File: config.mk
export PLATFORM = asap7
export DESIGN_NAME = collision_scheduler
export DESIGN_NICKNAME = d
export VERILOG_FILES = /design/src/rtl/collision_scheduler.sv
export SDC_FILE = /design/constraint.sdc
export NUM_CORES = 1
export LEC_CHECK = 0
export BUFFER_PORTS_ARGS = -buffer_cell BUFx2_ASAP7_75t_R
export CAP_MARGIN = 20
export CORE_MARGIN = 2
export CORE_UTILIZATION = 50
export CORNER = WC
export CTS_CLUSTER_SIZE = 25
export DETAILED_ROUTE_END_ITERATION = 10
export GPL_ROUTABILITY_DRIVEN = 1
export MAX_ROUTING_LAYER = M5
export PLACE_DENSITY = 0.77
export SLEW_MARGIN = 20
export SYNTH_ARGS = -nofsm -noshare
export SYNTH_HDL_FRONTEND = slang
export SYNTH_SLANG_ARGS = --single-unit
File: constraint.sdc
# times in ps, capacitances in fF
create_clock -name Clk -period 870 [get_ports Clk]
set_clock_uncertainty 5 [all_clocks]
set_input_delay 43.5 -clock Clk [delete_from_list [all_inputs] [get_ports Clk]]
set_output_delay 43.5 -clock Clk [all_outputs]
set_load 1 [all_outputs]
File: src/rtl/collision_scheduler.sv
// collision_scheduler
//
// Time-multiplexes a single point-in-box comparator across every projectile
// slot once per frame. P1 projectiles (slots 0..NUM_PROJ-1) are tested
// against the P2 body box; P2 projectiles (slots NUM_PROJ..S-1) against the
// P1 body box. All positions are snapshotted when the scan is accepted, so
// inputs may change freely while the scan runs.
//
// Optional build macro: COLLISION_SKIP_INACTIVE_EN
//   defined   - only active slots are visited, in ascending order
//               (scan length = popcount of snapshot proj_active, min 1)
//   undefined - fixed S-cycle scan over every slot
//
// Ports:
//   Clk, Reset_n           clock, asynchronous active-low reset
//   start                  one-cycle scan request (ignored unless idle)
//   proj_x, proj_y         packed 10-bit positions, slot k at [10k+9:10k]
//   proj_active            per-slot live flag
//   p1_x/p1_y, p2_x/p2_y   hitbox top-left corners
//   busy                   high while scanning
//   done                   one-cycle pulse on the final evaluation edge
//   hit_valid              one-cycle pulse per hit; hit_idx/hit_tgt qualify it
//   hit_tgt                0 = P1 was hit, 1 = P2 was hit
//   hit_mask               slots that hit during the last scan
//   hit_cnt_p1/hit_cnt_p2  hits taken by each player during the last scan
module collision_scheduler #(
    parameter  int NUM_PROJ = 4,
    parameter  int TGT_W    = 64,
    parameter  int TGT_H    = 96,
    parameter  int CW       = $clog2(NUM_PROJ + 1),
    localparam int S        = 2 * NUM_PROJ,
    localparam int IW       = $clog2(S)
) (
    input  logic            Clk,
    input  logic            Reset_n,
    input  logic            start,
    input  logic [10*S-1:0] proj_x,
    input  logic [10*S-1:0] proj_y,
    input  logic [S-1:0]    proj_active,
    input  logic [9:0]      p1_x,
    input  logic [9:0]      p1_y,
    input  logic [9:0]      p2_x,
    input  logic [9:0]      p2_y,
    output logic            busy,
    output logic            done,
    output logic            hit_valid,
    output logic [IW-1:0]   hit_idx,
    output logic            hit_tgt,
    output logic [S-1:0]    hit_mask,
    output logic [CW-1:0]   hit_cnt_p1,
    output logic [CW-1:0]   hit_cnt_p2
);

    typedef enum logic {IDLE, SCAN} state_t;

    state_t state, state_nx;

    // Frame snapshot
    logic [S-1:0][9:0] snap_x, snap_y;
    logic [S-1:0]      snap_act;
    logic [9:0]        snap_p1x, snap_p1y, snap_p2x, snap_p2y;

    logic [IW-1:0] idx, idx_nx, idx_first;
    logic          last;

    // Comparator for the slot currently addressed by idx
    logic [9:0] ox, oy, tx, ty;
    logic       tgt_p2, contact, hit_now;

    always_comb begin
        ox     = snap_x[idx];
        oy     = snap_y[idx];
        tgt_p2 = (idx < IW'(NUM_PROJ));
        tx     = tgt_p2 ? snap_p2x : snap_p1x;
        ty     = tgt_p2 ? snap_p2y : snap_p1y;
        // Far edges are formed 11 bits wide so a box near x/y=1023 does not
        // wrap around to the left/top of the field.
        contact = ({1'b0, ox} >= {1'b0, tx}) &&
                  ({1'b0, ox} <  ({1'b0, tx} + 11'(TGT_W))) &&
                  ({1'b0, oy} >= {1'b0, ty}) &&
                  ({1'b0, oy} <  ({1'b0, ty} + 11'(TGT_H)));
        hit_now = snap_act[idx] && contact;
    end

`ifdef COLLISION_SKIP_INACTIVE_EN
    // Slot ordering: jump straight between active slots. The downward loops
    // leave the lowest qualifying index in place.
    always_comb begin
        idx_first = '0;
        for (int i = S - 1; i >= 0; i--)
            if (proj_active[i]) idx_first = IW'(i);
        idx_nx = idx;
        last   = 1'b1;
        for (int i = S - 1; i >= 0; i--)
            if ((i > int'(idx)) && snap_act[i]) begin
                idx_nx = IW'(i);
                last   = 1'b0;
            end
    end
`else
    // Slot ordering: every slot, 0..S-1.
    always_comb begin
        idx_first = '0;
        idx_nx    = idx + 1'b1;
        last      = (idx == IW'(S - 1));
    end
`endif

    always_ff @(posedge Clk or negedge Reset_n) begin
        if (!Reset_n) state <= IDLE;
        else          state <= state_nx;
    end

    always_comb begin
        state_nx = state;
        case (state)
            IDLE: if (start) state_nx = SCAN;
            SCAN: if (last)  state_nx = IDLE;
        endcase
    end

    always_ff @(posedge Clk or negedge Reset_n) begin
        if (!Reset_n) begin
            snap_x     <= '0;
            snap_y     <= '0;
            snap_act   <= '0;
            snap_p1x   <= '0;
            snap_p1y   <= '0;
            snap_p2x   <= '0;
            snap_p2y   <= '0;
            idx        <= '0;
            busy       <= 1'b0;
            done       <= 1'b0;
            hit_valid  <= 1'b0;
            hit_idx    <= '0;
            hit_tgt    <= 1'b0;
            hit_mask   <= '0;
            hit_cnt_p1 <= '0;
            hit_cnt_p2 <= '0;
        end else begin
            done      <= 1'b0;
            hit_valid <= 1'b0;
            case (state)
                IDLE: begin
                    if (start) begin
                        snap_x     <= proj_x;
                        snap_y     <= proj_y;
                        snap_act   <= proj_active;
                        snap_p1x   <= p1_x;
                        snap_p1y   <= p1_y;
                        snap_p2x   <= p2_x;
                        snap_p2y   <= p2_y;
                        hit_mask   <= '0;
                        hit_cnt_p1 <= '0;
                        hit_cnt_p2 <= '0;
                        idx        <= idx_first;
                        busy       <= 1'b1;
                    end
                end
                SCAN: begin
                    if (hit_now) begin
                        hit_valid     <= 1'b1;
                        hit_idx       <= idx;
                        hit_tgt       <= tgt_p2;
                        hit_mask[idx] <= 1'b1;
                        // At most NUM_PROJ hits per player, so CW never overflows.
                        if (tgt_p2) hit_cnt_p2 <= hit_cnt_p2 + 1'b1;
                        else        hit_cnt_p1 <= hit_cnt_p1 + 1'b1;
                    end
                    idx <= idx_nx;
                    if (last) begin
                        done <= 1'b1;
                        busy <= 1'b0;
                    end
                end
            endcase
        end
    end

endmodule

File: asap7_excerpts/config.mk
# From asap7/config.mk (excerpt)
# A value set with ?= is a default, which the design's own settings replace.
export DONT_USE_CELLS          = *x1p*_ASAP7* *xp*_ASAP7*
export DONT_USE_CELLS          += SDF* ICG*
export IO_PLACER_H             ?= M4
export IO_PLACER_V             ?= M5
export MIN_ROUTING_LAYER       ?= M2
export MIN_CLK_ROUTING_LAYER   ?= M4
export MAX_ROUTING_LAYER       ?= M7
File: asap7_excerpts/tech.lef
# From asap7/lef/asap7_tech_1x_201209.lef (excerpt)
LAYER M2
  TYPE ROUTING ;
  DIRECTION HORIZONTAL ;
  WIDTH 0.018 ;
  PITCH 0.045 0.036 ;
END M2
LAYER M3
  TYPE ROUTING ;
  DIRECTION VERTICAL ;
  PITCH 0.036 ;
  WIDTH 0.018 ;
END M3
LAYER M4
  TYPE ROUTING ;
  DIRECTION HORIZONTAL ;
  PITCH 0.048 ;
  WIDTH 0.024 ;
END M4
LAYER M5
  TYPE ROUTING ;
  DIRECTION VERTICAL ;
  PITCH 0.048 ;
  WIDTH 0.024 ;
END M5
LAYER M6
  TYPE ROUTING ;
  DIRECTION HORIZONTAL ;
  PITCH 0.064 ;
  WIDTH 0.032 ;
END M6
LAYER M7
  TYPE ROUTING ;
  DIRECTION VERTICAL ;
  PITCH 0.064 ;
  WIDTH 0.032 ;
  TYPE ROUTING ;
  DIRECTION VERTICAL ;
END M7
# From asap7/lef/asap7sc7p5t_28_R_1x_220121a.lef (excerpt)
SITE asap7sc7p5t
  CLASS CORE ;
  SIZE 0.054 BY 0.270 ;
END asap7sc7p5t
File: asap7_excerpts/setRC.tcl
# From asap7/setRC.tcl (excerpt)
# Resistance in kohm and capacitance in fF, per um of wire. Final timing uses extracted values instead.
set_layer_rc -layer M2 -resistance 4.62311E-02 -capacitance 1.84542E-01
set_layer_rc -layer M3 -resistance 3.63251E-02 -capacitance 1.53955E-01
set_layer_rc -layer M4 -resistance 2.03083E-02 -capacitance 1.89434E-01
set_layer_rc -layer M5 -resistance 1.93005E-02 -capacitance 1.71593E-01
set_layer_rc -layer M6 -resistance 1.18619E-02 -capacitance 1.76146E-01
set_layer_rc -layer M7 -resistance 1.25311E-02 -capacitance 1.47030E-01
set_wire_rc -signal -resistance 3.23151E-02 -capacitance 1.73323E-01
set_wire_rc -clock -resistance 5.13971E-02 -capacitance 1.44549E-01
File: asap7_excerpts/cells.lib
/* Excerpt of the cell library that the flow read, with its values unchanged. It holds, for a
   selection of cell families, the type with the most total area after synthesis of run 1. It also
   covers part of the worst setup path after layout of run 1. Some of that path's arcs have their
   delay table, in full. Where several tables fit an arc's edges, the slowest sets its delay; tables
   that set no delay on this path are left out. All files have the units and conditions of the
   first. Other cells, attributes and tables are omitted. */
/* asap7/lib/NLDM/asap7sc7p5t_AO_RVT_SS_nldm_211120.lib.gz */
library (asap7sc7p5t_AO_RVT_SS_nldm_211120) {
  delay_model : table_lookup;
  capacitive_load_unit (1,ff);
  leakage_power_unit : "1pW";
  time_unit : "1ps";
  voltage_unit : "1V";
  nom_temperature : 100;
  nom_voltage : 0.63;
  operating_conditions (PVT_0P63V_100C) {
    process : 1;
    temperature : 100;
    voltage : 0.63;
  }
  lu_table_template (delay_template_7x7_x1) {
    variable_1 : input_net_transition;
    variable_2 : total_output_net_capacitance;
  }
  cell (AO21x1_ASAP7_75t_R) {
    area : 0.08748;
    leakage_power () {
      value : 1595.57;
    }
    pin (Y) {
      direction : output;
      function : "(A1 * A2) + (B)";
    }
    pin (A1) {
      direction : input;
      capacitance : 0.514506;
    }
    pin (A2) {
      direction : input;
      capacitance : 0.528252;
    }
    pin (B) {
      direction : input;
      capacitance : 0.529141;
    }
  }
  cell (AO32x1_ASAP7_75t_R) {
    area : 0.11664;
    pin (Y) {
      direction : output;
      function : "(A1 * A2 * A3) + (B1 * B2)";
      timing () {
        related_pin : "B2";
        timing_sense : positive_unate;
        timing_type : combinational;
        when : "(A1 * A2 * !A3 * B1)";
        cell_fall (delay_template_7x7_x1) {
          index_1 ("5, 10, 20, 40, 80, 160, 320");
          index_2 ("0.72, 1.44, 2.88, 5.76, 11.52, 23.04, 46.08");
          values ( \
            "42.9323, 48.2336, 56.9465, 72.187, 100.718, 156.754, 268.307", \
            "44.4481, 49.647, 58.4521, 73.6474, 102.145, 158.284, 269.819", \
            "47.0937, 52.4011, 61.1537, 76.3831, 104.921, 160.962, 272.519", \
            "53.621, 58.9036, 67.6824, 83.0006, 111.521, 167.487, 279.052", \
            "65.0846, 70.5443, 79.3017, 94.5786, 123.129, 179.145, 290.715", \
            "82.0286, 87.7715, 96.9908, 112.626, 141.536, 197.53, 309.071", \
            "104.2, 110.498, 120.296, 136.332, 165.185, 221.596, 333.37" \
          );
        }
      }
    }
    pin (A1) {
      direction : input;
      capacitance : 0.466978;
    }
    pin (A2) {
      direction : input;
      capacitance : 0.382854;
    }
    pin (A3) {
      direction : input;
      capacitance : 0.431154;
    }
    pin (B1) {
      direction : input;
      capacitance : 0.415392;
    }
    pin (B2) {
      direction : input;
      capacitance : 0.373094;
    }
  }
}
/* asap7/lib/NLDM/asap7sc7p5t_INVBUF_RVT_SS_nldm_220122.lib.gz */
library (asap7sc7p5t_INVBUF_RVT_SS_nldm_211120) {
  lu_table_template (delay_template_7x7_x1) {
    variable_1 : input_net_transition;
    variable_2 : total_output_net_capacitance;
  }
  cell (BUFx6f_ASAP7_75t_R) {
    area : 0.1458;
    pin (Y) {
      direction : output;
      function : "A";
      timing () {
        related_pin : "A";
        timing_sense : positive_unate;
        timing_type : combinational;
        cell_fall (delay_template_7x7_x1) {
          index_1 ("5, 10, 20, 40, 80, 160, 320");
          index_2 ("2.88, 5.76, 11.52, 23.04, 46.08, 92.16, 184.32");
          values ( \
            "23.4347, 26.8166, 32.4494, 42.4492, 61.4884, 99.0754, 174.014", \
            "25.3251, 28.6431, 34.2268, 44.2316, 63.2571, 100.827, 175.808", \
            "28.8082, 32.1925, 37.8381, 47.8333, 66.8814, 104.484, 179.415", \
            "35.6888, 39.0962, 44.7122, 54.6717, 73.7153, 111.175, 186.126", \
            "45.8207, 49.4843, 55.4354, 65.6246, 84.6795, 122.125, 197.015", \
            "59.1864, 63.2342, 69.599, 80.1976, 99.4632, 136.81, 211.456", \
            "76.2117, 80.7925, 87.8708, 99.0524, 118.571, 156.154, 230.7" \
          );
        }
      }
    }
    pin (A) {
      direction : input;
      capacitance : 1.11924;
    }
  }
}
/* asap7/lib/NLDM/asap7sc7p5t_SEQ_RVT_SS_nldm_220123.lib */
library (asap7sc7p5t_SEQ_RVT_SS_nldm_220123) {
  cell (DFFASRHQNx1_ASAP7_75t_R) {
    area : 0.37908;
    leakage_power () {
      value : 4004.39;
    }
    pin (QN) {
      direction : output;
      function : "IQN";
    }
    pin (CLK) {
      direction : input;
      capacitance : 0.433982;
    }
    pin (D) {
      direction : input;
      capacitance : 0.527811;
    }
    pin (RESETN) {
      direction : input;
      capacitance : 0.704025;
    }
    pin (SETN) {
      direction : input;
      capacitance : 1.02641;
    }
    ff (IQN,IQNN) {
      clear : "!SETN";
      clocked_on : "CLK";
      next_state : "!D";
      preset : "!RESETN";
    }
  }
}
/* asap7/lib/NLDM/asap7sc7p5t_SIMPLE_RVT_SS_nldm_211120.lib.gz */
library (asap7sc7p5t_SIMPLE_RVT_SS_nldm_211120) {
  cell (NOR2x1_ASAP7_75t_R) {
    area : 0.08748;
    leakage_power () {
      value : 1352.53;
    }
    pin (Y) {
      direction : output;
      function : "(!A * !B)";
    }
    pin (A) {
      direction : input;
      capacitance : 0.940205;
    }
    pin (B) {
      direction : input;
      capacitance : 0.955654;
    }
  }
}
* Cells and area after synthesis of run 1, for the excerpt's cell types
** Cells by type
- DFFASRHQNx1 :: number 233, total area 88.326 µm²
- AO21x1 :: number 258, total area 22.570 µm²
- NOR2x1 :: number 139, total area 12.160 µm²
- AO32x1 :: number 14, total area 1.633 µm²
- BUFx6f :: number 7, total area 1.021 µm²
- types not in the excerpt (35) :: number 659, total area 60.070 µm²
- total :: number 1310, total area 185.778 µm²

* Cell delays on the worst setup path of the routed design of run 1
Loads are pin plus wire capacitance. Wire resistance can move a delay away from a plain table lookup.
** Start of the path
- Kind :: reg-to-reg
- Clock arrival at the launching flip-flop :: 149.0 ps
** Arcs
- DFFASRHQNx1 :: arc CLK -> QN, transitions rise -> fall, wire delay to the input 0.0 ps, input slew 23.9 ps, load capacitance 1.89 fF, arc delay 100.9 ps
- BUFx6f :: arc A -> Y, transitions fall -> fall, wire delay to the input 0.1 ps, input slew 50.3 ps, load capacitance 23.74 fF, arc delay 54.8 ps
- BUFx5 :: arc A -> Y, transitions fall -> fall, wire delay to the input 3.9 ps, input slew 53.7 ps, load capacitance 28.47 fF, arc delay 75.9 ps
- OA211x2 :: arc A2 -> Y, transitions fall -> fall, wire delay to the input 7.3 ps, input slew 77.6 ps, load capacitance 0.67 fF, arc delay 66.5 ps
- AO21x1 :: arc B -> Y, transitions fall -> fall, wire delay to the input 0.0 ps, input slew 20.3 ps, load capacitance 0.57 fF, arc delay 34.0 ps
- AO221x1 :: arc C -> Y, transitions fall -> fall, wire delay to the input 0.0 ps, input slew 14.5 ps, load capacitance 3.88 fF, arc delay 66.5 ps
- MAJx2 :: arc B -> Y, transitions fall -> fall, wire delay to the input 0.5 ps, input slew 53.6 ps, load capacitance 1.41 fF, arc delay 57.1 ps
- AO221x1 :: arc B2 -> Y, transitions fall -> fall, wire delay to the input 0.1 ps, input slew 19.4 ps, load capacitance 0.53 fF, arc delay 43.9 ps
- AO32x1 :: arc B2 -> Y, transitions fall -> fall, wire delay to the input 0.1 ps, input slew 17.9 ps, load capacitance 1.10 fF, arc delay 49.3 ps
- AO33x2 :: arc B1 -> Y, transitions fall -> fall, wire delay to the input 0.1 ps, input slew 22.3 ps, load capacitance 9.17 fF, arc delay 87.6 ps
- NOR3x2 :: arc C -> Y, transitions fall -> rise, wire delay to the input 2.5 ps, input slew 67.3 ps, load capacitance 10.43 fF, arc delay 59.4 ps
- AO211x2 :: arc A1 -> Y, transitions rise -> rise, wire delay to the input 0.4 ps, input slew 125.3 ps, load capacitance 0.69 fF, arc delay 69.6 ps
** At the end point
- Arrival time :: 929.7 ps
- Required time :: 977.0 ps
- Setup slack :: 47.3 ps

==> results of run 1 <==
-- area by class of cell --
cell class                      count  area (um2)  share of cell area (%)
Clock buffer                       48        7.80                    2.83
Inverter                          110        4.83                    1.75
Multi-Input combinational cell    858        83.7                    30.4
Sequential cell                   233        88.3                    32.1
Tap cell                          140        4.08                    1.48
Tie cell                          233        10.2                    3.70
Timing Repair Buffer             1026        76.3                    27.7
-- stage by stage --
step	total power [W]	utilization [%]	std cells	setup slack, ps	instance area, um2
global placement	0.00134	58.2	1836	76.5	211
detailed placement	0.00135	58.3	1838	65.1	211
global route	0.00178	76.0	2648	27.2	275
finish	0.00174	76.0	2648	47.3	275
floorplan	0.00124	-	1542	90.2	196
CTS	0.00166	68.1	2264	57.0	247
-- kinds of logic after synthesis --
kind of cell,after synthesis
buffers and inverters,218
adder cells (fa/ha/maj),5
AND/OR/NAND/NOR,408
flip-flops,233
other,1
AO/OA/AOI/OAI,426
XOR/XNOR,19
-- tightest hold or removal path, cell delays in order --
cell    delay [ps]
BUFx2           23
BUFx2           27
BUFx2           27
AND3x1          23
BUFx2           26
AO21x1          26
-- where the power goes --
| group | switching, W | internal, W | total (W) |
|---|---|---|---|
| Combinational | 0.000472 | 0.000532 | 0.00101 |
| Sequential | 0.0000885 | 0.000416 | 0.000505 |
| Clock | 0.0000906 | 0.000134 | 0.000225 |
-- cells in the mapped netlist (6+ instances only) --
library cell    n
AOI21x1         8
AO22x1          6
OAI21x1         7
INVx1         110
BUFx2          92
XNOR2x2        12
AO21x1        258
BUFx6f          7
OR4x1           8
NOR2x1        139
AO32x1         14
OA211x2        76
DFFASRHQNx1   233
AND2x2         39
XOR2x2          7
AND3x1         89
OR2x2           8
OA21x2         30
NAND2x1        86
BUFx3           7
OR3x1          28
AO221x1         6
-- path summary, 6_finish.rpt --
kind	from	end	slack, ps	cells after the start
setup / recovery	idx[0]$_DFFE_PN0P_	hit_cnt_p2[1]$_DFFE_PN0P_	47	11
hold / removal	proj_x[31]	snap_x[31]$_DFFE_PN0P_	15	6
setup reg to reg	idx[0]$_DFFE_PN0P_	hit_cnt_p2[1]$_DFFE_PN0P_	47	11
hold reg to reg	hit_mask[6]$_DFFE_PN0P_	hit_mask[6]$_DFFE_PN0P_	95	2
max in group asynchronous	Reset_n	snap_x[26]$_DFFE_PN0P_	754	5
min in group asynchronous	Reset_n	hit_valid$_DFF_PN0_	20	5
-- layout by cell type, fill, tap and decap left out, drive strengths merged, types with 4 or more instances in the layout --
cell	netlist	layout
AND3	89	89
AND2	40	40
OA31	4	4
NOR2	139	139
INV	110	110
AO21	258	258
OA21	30	30
AO22	6	6
MAJ	5	5
OR2	8	8
OA211	76	76
AOI21	8	8
AO221	6	6
TIEHI	1	233
OR3	28	28
NAND2	86	86
AO32	14	14
OR4	8	8
BUF	108	1074
XOR2	7	7
DFFASRHQN	233	233
OAI21	7	7
AO31	5	5
XNOR2	12	12
-- registers in the layout, indices dropped and copies added, names as in the netlist, 8 cells and up --
| signal | count |
|---|---|
| snap_x | 80 |
| snap_y | 80 |
| snap_p1x | 10 |
| snap_p1y | 10 |
| snap_p2x | 10 |
| snap_p2y | 10 |
| hit_mask | 8 |
| snap_act | 8 |
-- routing by layer --
| layer | vias to the layer above | global-route usage [%] | share of wire (%) | routed length, um |
|---|---|---|---|---|
| M5 | 0 | 4.31 | 6.1 | 389 |
| M1 | 6594 | - | - | - |
| M6 | 0 | - | 0 | 0 |
| M4 | 277 | 3.32 | 13 | 845 |
| M2 | 9730 | 24.7 | 28 | 1790 |
| M3 | 1809 | 23.9 | 53 | 3380 |
| M7 | - | - | 0 | 0 |
==> flow_metrics.env, run 1 <==
export IMPL_synth_comb_area_leader="compound AO/OA/AOI/OAI gates"
export IMPL_grt_max_degree=93
export IMPL_path_buf_inv=2
export IMPL_cts_root_buf="BUFx4"
export IMPL_cp_slowest_cell="DFFASRHQNx1"
export IMPL_cts_tree="done"
export IMPL_synth_seq_cells=233
export IMPL_die_area_um2=542
export IMPL_final_fill_count=1497
export IMPL_maxSlewViolCount=0
export IMPL_ys_seq_area_share_pct=47.5
export IMPL_wire_per_inst_um=2.42
export IMPL_grt_pass1_vias=14700
export IMPL_power_density_nw_per_um2=6310
export IMPL_status="finished clean"
export IMPL_synth_top_flop_cell="DFFASRHQNx1"
export IMPL_finalWeightedCongestion=0.701
export IMPL_cts_resized_gates=0
export IMPL_start_util_pct=51.3
export IMPL_syn_area_um2=186
export IMPL_core_area_um2=362
export IMPL_critPathMaxStageDelay_ps=101
export IMPL_synth_compound_area_share_pct=23.5
export IMPL_timing_hold_ws_ps=15.4
export IMPL_firstDrtPassIters=4
export IMPL_io_pins=232
export IMPL_cp_max_fo=37
export IMPL_die_width_um=23.3
export IMPL_async_flop_share_pct=100
export IMPL_port_buffers=231
export IMPL_min_period_ps=823
export IMPL_dp_hpwl_um=3710
export IMPL_cp_arrival_ps=930
export IMPL_final_antenna_net_count=0
export IMPL_antenna_diode_count=0
export IMPL_fin_crit_sh_pct=94.6
export IMPL_avgSynthCellArea_um2=0.142
export IMPL_cts_buffers=29
export IMPL_synth_area_leader_cell="DFFASRHQNx1"
export IMPL_post_cts_setup_buffer_count=0
export IMPL_clk_latency_ps=151
export IMPL_hold_violations=0
export IMPL_path_cells="BUFx6f > BUFx5 > OA211x2 > AO21x1 > AO221x1 > MAJx2 > AO221x1 > AO32x1 > AO33x2 > NOR3x2 > AO211x2"
export IMPL_crit_path_frequent_cell="AO221x1"
export IMPL_wirelength_um=6400
export IMPL_grt_remaining_overflow=0
export IMPL_drive_gt1_share_pct=50.7
export IMPL_num_vias=18400
export IMPL_h_tree_depth=1
export IMPL_drc=0
export IMPL_clock_fmax_mhz=1220
export IMPL_via_per_inst=6.95
export IMPL_crit_path_end_kind="register"
export IMPL_grt_usage_pct=15.0
export IMPL_relSlewSlack_pct=10.2
export IMPL_cpLargestDelayFamily="compound AO/OA/AOI/OAI gates"
export IMPL_cp_start_kind="register"
export IMPL_holdCritPathClass="in -> reg"
export IMPL_row_count=70
export IMPL_rsz0062_at_grt="no"
export IMPL_worst_setup_path_type="reg -> reg"
export IMPL_finalSetupTns_ps=0
export IMPL_synth_area_leaders="DFFASRHQNx1 (48%), AO21x1 (12%), NOR2x1 (6.5%)"
export IMPL_p_leak_nw=2810
export IMPL_ys_types=40
export IMPL_postSynthCellCount=1310
export IMPL_cp_required_ps=977
export IMPL_postCtsHoldBufs=378
export IMPL_drv_cap=0
export IMPL_synth_fa_ha_area_share_pct=0.353
export IMPL_worstMarginPinSlew_ps=287
export IMPL_ir_drop_uv=2940
export IMPL_clk_pin_slew_ps=26
export IMPL_final_nets=2702
export IMPL_synth_xor_area_share_pct=1.64
export IMPL_area_growth_pct=48.1
export IMPL_yosys_warnings=1
export IMPL_cts_max_path_buffers=3
export IMPL_yosys_area_share_simple_pct=19.6
export IMPL_die_h_um=23.3
export IMPL_cts_sinks=233
export IMPL_drt_initial_drc_count=594
export IMPL_setup_violations=0
export IMPL_grt_pass1_wl_um=7960
export IMPL_synth_top_area_share_pct=47.5
Power figures use the tool's default switching activity.
==> inputs of run 2 (changes only) <==
--- a/config.mk
+++ b/config.mk
@@ -8,13 +8,13 @@
 export BUFFER_PORTS_ARGS = -buffer_cell BUFx2_ASAP7_75t_R
 export CAP_MARGIN = 20
 export CORE_MARGIN = 2
-export CORE_UTILIZATION = 50
+export CORE_UTILIZATION = 56
 export CORNER = WC
 export CTS_CLUSTER_SIZE = 25
 export DETAILED_ROUTE_END_ITERATION = 10
 export GPL_ROUTABILITY_DRIVEN = 1
 export MAX_ROUTING_LAYER = M5
-export PLACE_DENSITY = 0.77
+export PLACE_DENSITY = 0.84
 export SLEW_MARGIN = 20
 export SYNTH_ARGS = -nofsm -noshare
 export SYNTH_HDL_FRONTEND = slang
==> flow_metrics.env, run 2 (synthesis gave the netlist of run 1 again) <==
export IMPL_status="finished clean"
export IMPL_grt_remaining_overflow=0
export IMPL_clk_latency_ps=156
export IMPL_p_clk_share_pct=13.6
export IMPL_cts_buffers=29
export IMPL_grt_max_degree=89
export IMPL_drt_initial_drc_count=695
export IMPL_grt_pass1_vias=15100
export IMPL_holdCritPathClass="in -> async"
export IMPL_die_area_um2=493
export IMPL_cp_arrival_ps=993
export IMPL_row_count=66
export IMPL_fin_crit_sh_pct=99.2
export IMPL_io_pins=232
export IMPL_largest_registers="snap_x: 80 flops, snap_y: 80 flops"
export IMPL_cp_max_fo=29
export IMPL_worst_setup_path_type="reg -> reg"
export IMPL_area_growth_pct=47.9
export IMPL_wire_per_inst_um=2.60
export IMPL_p_int_w=0.00109
export IMPL_final_nets=2693
export IMPL_final_antenna_net_count=0
export IMPL_final_cells=2637
export IMPL_reg2reg_depth=12
export IMPL_drive_gt1_share_pct=50.7
export IMPL_final_design_area_no_fill_um2=275
export IMPL_swShare_pct=38.5
export IMPL_num_vias=19100
export IMPL_power_switching_w=0.000683
export IMPL_start_util_pct=57.5
export IMPL_grt_pass1_wl_um=8290
export IMPL_die_width_um=22.2
export IMPL_dp_hpwl_um=3660
export IMPL_seqPwrFrac_pct=28.7
export IMPL_port_buffers=231
export IMPL_cts_sinks=233
export IMPL_worstMarginPinSlew_ps=288
export IMPL_cts_root_buf="BUFx4"
export IMPL_cp_startpoint="idx[0]$_DFFE_PN0P_"
export IMPL_postCtsHoldBufs=376
export IMPL_cts_tree="done"
export IMPL_crit_path_end_kind="register"
export IMPL_wirelength_um=6860
export IMPL_drv_cap=0
export IMPL_p_leak_nw=2790
export IMPL_cp_required_ps=1000
export IMPL_r2r_end="hit_mask[3]$_DFFE_PN0P_"
export IMPL_die_h_um=22.2
export IMPL_finalWeightedCongestion=0.715
export IMPL_cp_start_kind="register"
export IMPL_min_period_ps=863
export IMPL_ir_drop_uv=3510
export IMPL_hold_violations=0
export IMPL_placed_area_um2=210
export IMPL_cts_max_path_buffers=3
export IMPL_combPwrFrac_pct=57.8
export IMPL_dp_slack_ps=55.1
export IMPL_clk_pin_slew_ps=27
export IMPL_p_total_w=0.00177
export IMPL_setup_violations=0
export IMPL_core_area_um2=323
export IMPL_r2r_start="idx[0]$_DFFE_PN0P_"
export IMPL_grt_usage_pct=17.2
export IMPL_clock_fmax_mhz=1160
export IMPL_via_per_inst=7.26
export IMPL_antenna_diode_count=0
export IMPL_post_cts_setup_buffer_count=0
export IMPL_drc=0
export IMPL_maxSlewViolCount=0
export IMPL_timing_hold_ws_ps=0.632
export IMPL_r2r_slack_ps=7
export IMPL_dp_cells=1824
export IMPL_layout_commonest_cell="BUFx2"
export IMPL_worst_slack_ps=7.16
export IMPL_layout_common_cells="BUFx2 (1,002), AO21x1 (258), DFFASRHQNx1 (233), TIEHIx1 (233), NOR2x1 (139)"
export IMPL_relSlewSlack_pct=9.98
export IMPL_power_density_nw_per_um2=6460
export IMPL_h_tree_depth=1
export IMPL_firstDrtPassIters=4
[run 2: how the worst max path moves through the flow]
| stage | to | cells past startpoint |
|---|---|---|
| floorplan | hit_mask[4]$_DFFE_PN0P_ | 12 |
| global placement | hit_mask[3]$_DFFE_PN0P_ | 12 |
| detailed placement | hit_mask[3]$_DFFE_PN0P_ | 12 |
| CTS | hit_mask[3]$_DFFE_PN0P_ | 11 |
| global route | hit_mask[0]$_DFFE_PN0P_ | 12 |
| finish | hit_mask[3]$_DFFE_PN0P_ | 12 |
[run 2: metal layers]
metal,up-vias,global-route usage [%],wire length [um]
M1,6582,-,-
M2,9733,28.4,1700
M3,2476,27.4,3580
M4,351,3.91,1110
M5,0,5.13,473
M6,0,-,0
M7,-,-,0
[run 2: layout make-up]
class                   count  area, um2
well taps                 132       3.85
inverters                 110       4.83
tie cells                 233       10.2
fillers                  1091       48.6
multi-input cells         858       83.7
clock buffers              51       8.34
repair buffers           1017       75.2
clock inverters             3      0.233
flip-flops and latches    233       88.3
[run 2: critical path, cell delays in order (launching register included)]
cell and delay, ps:
DFFASRHQNx1 124, BUFx6f 69, BUFx3 69, NAND2x1 25, OA211x2 60, OR3x1 55, AND3x1 34, OA33x2 56
OA211x2 57, OAI21x1 28, AO21x1 94, NOR3x2 86, AO32x1 67
[run 2: per-stage QoR]
stage               utilization [%]  TNS [ps]
floorplan                         -         0
global placement               65.1         0
global route                   85.0     -4.71
finish                         85.0         0
detailed placement             65.1         0
CTS                            76.2         0
[run 2: power by group through the flow]
stage	clock network [W]	registers, W	logic, W
finish	0.000241	0.000509	0.00102
global route	0.000247	0.000511	0.00105
CTS	0.000235	0.000499	0.000939
detailed placement	0	0.000503	0.000848
global placement	0	0.000502	0.000833
floorplan	0	0.000484	0.000759
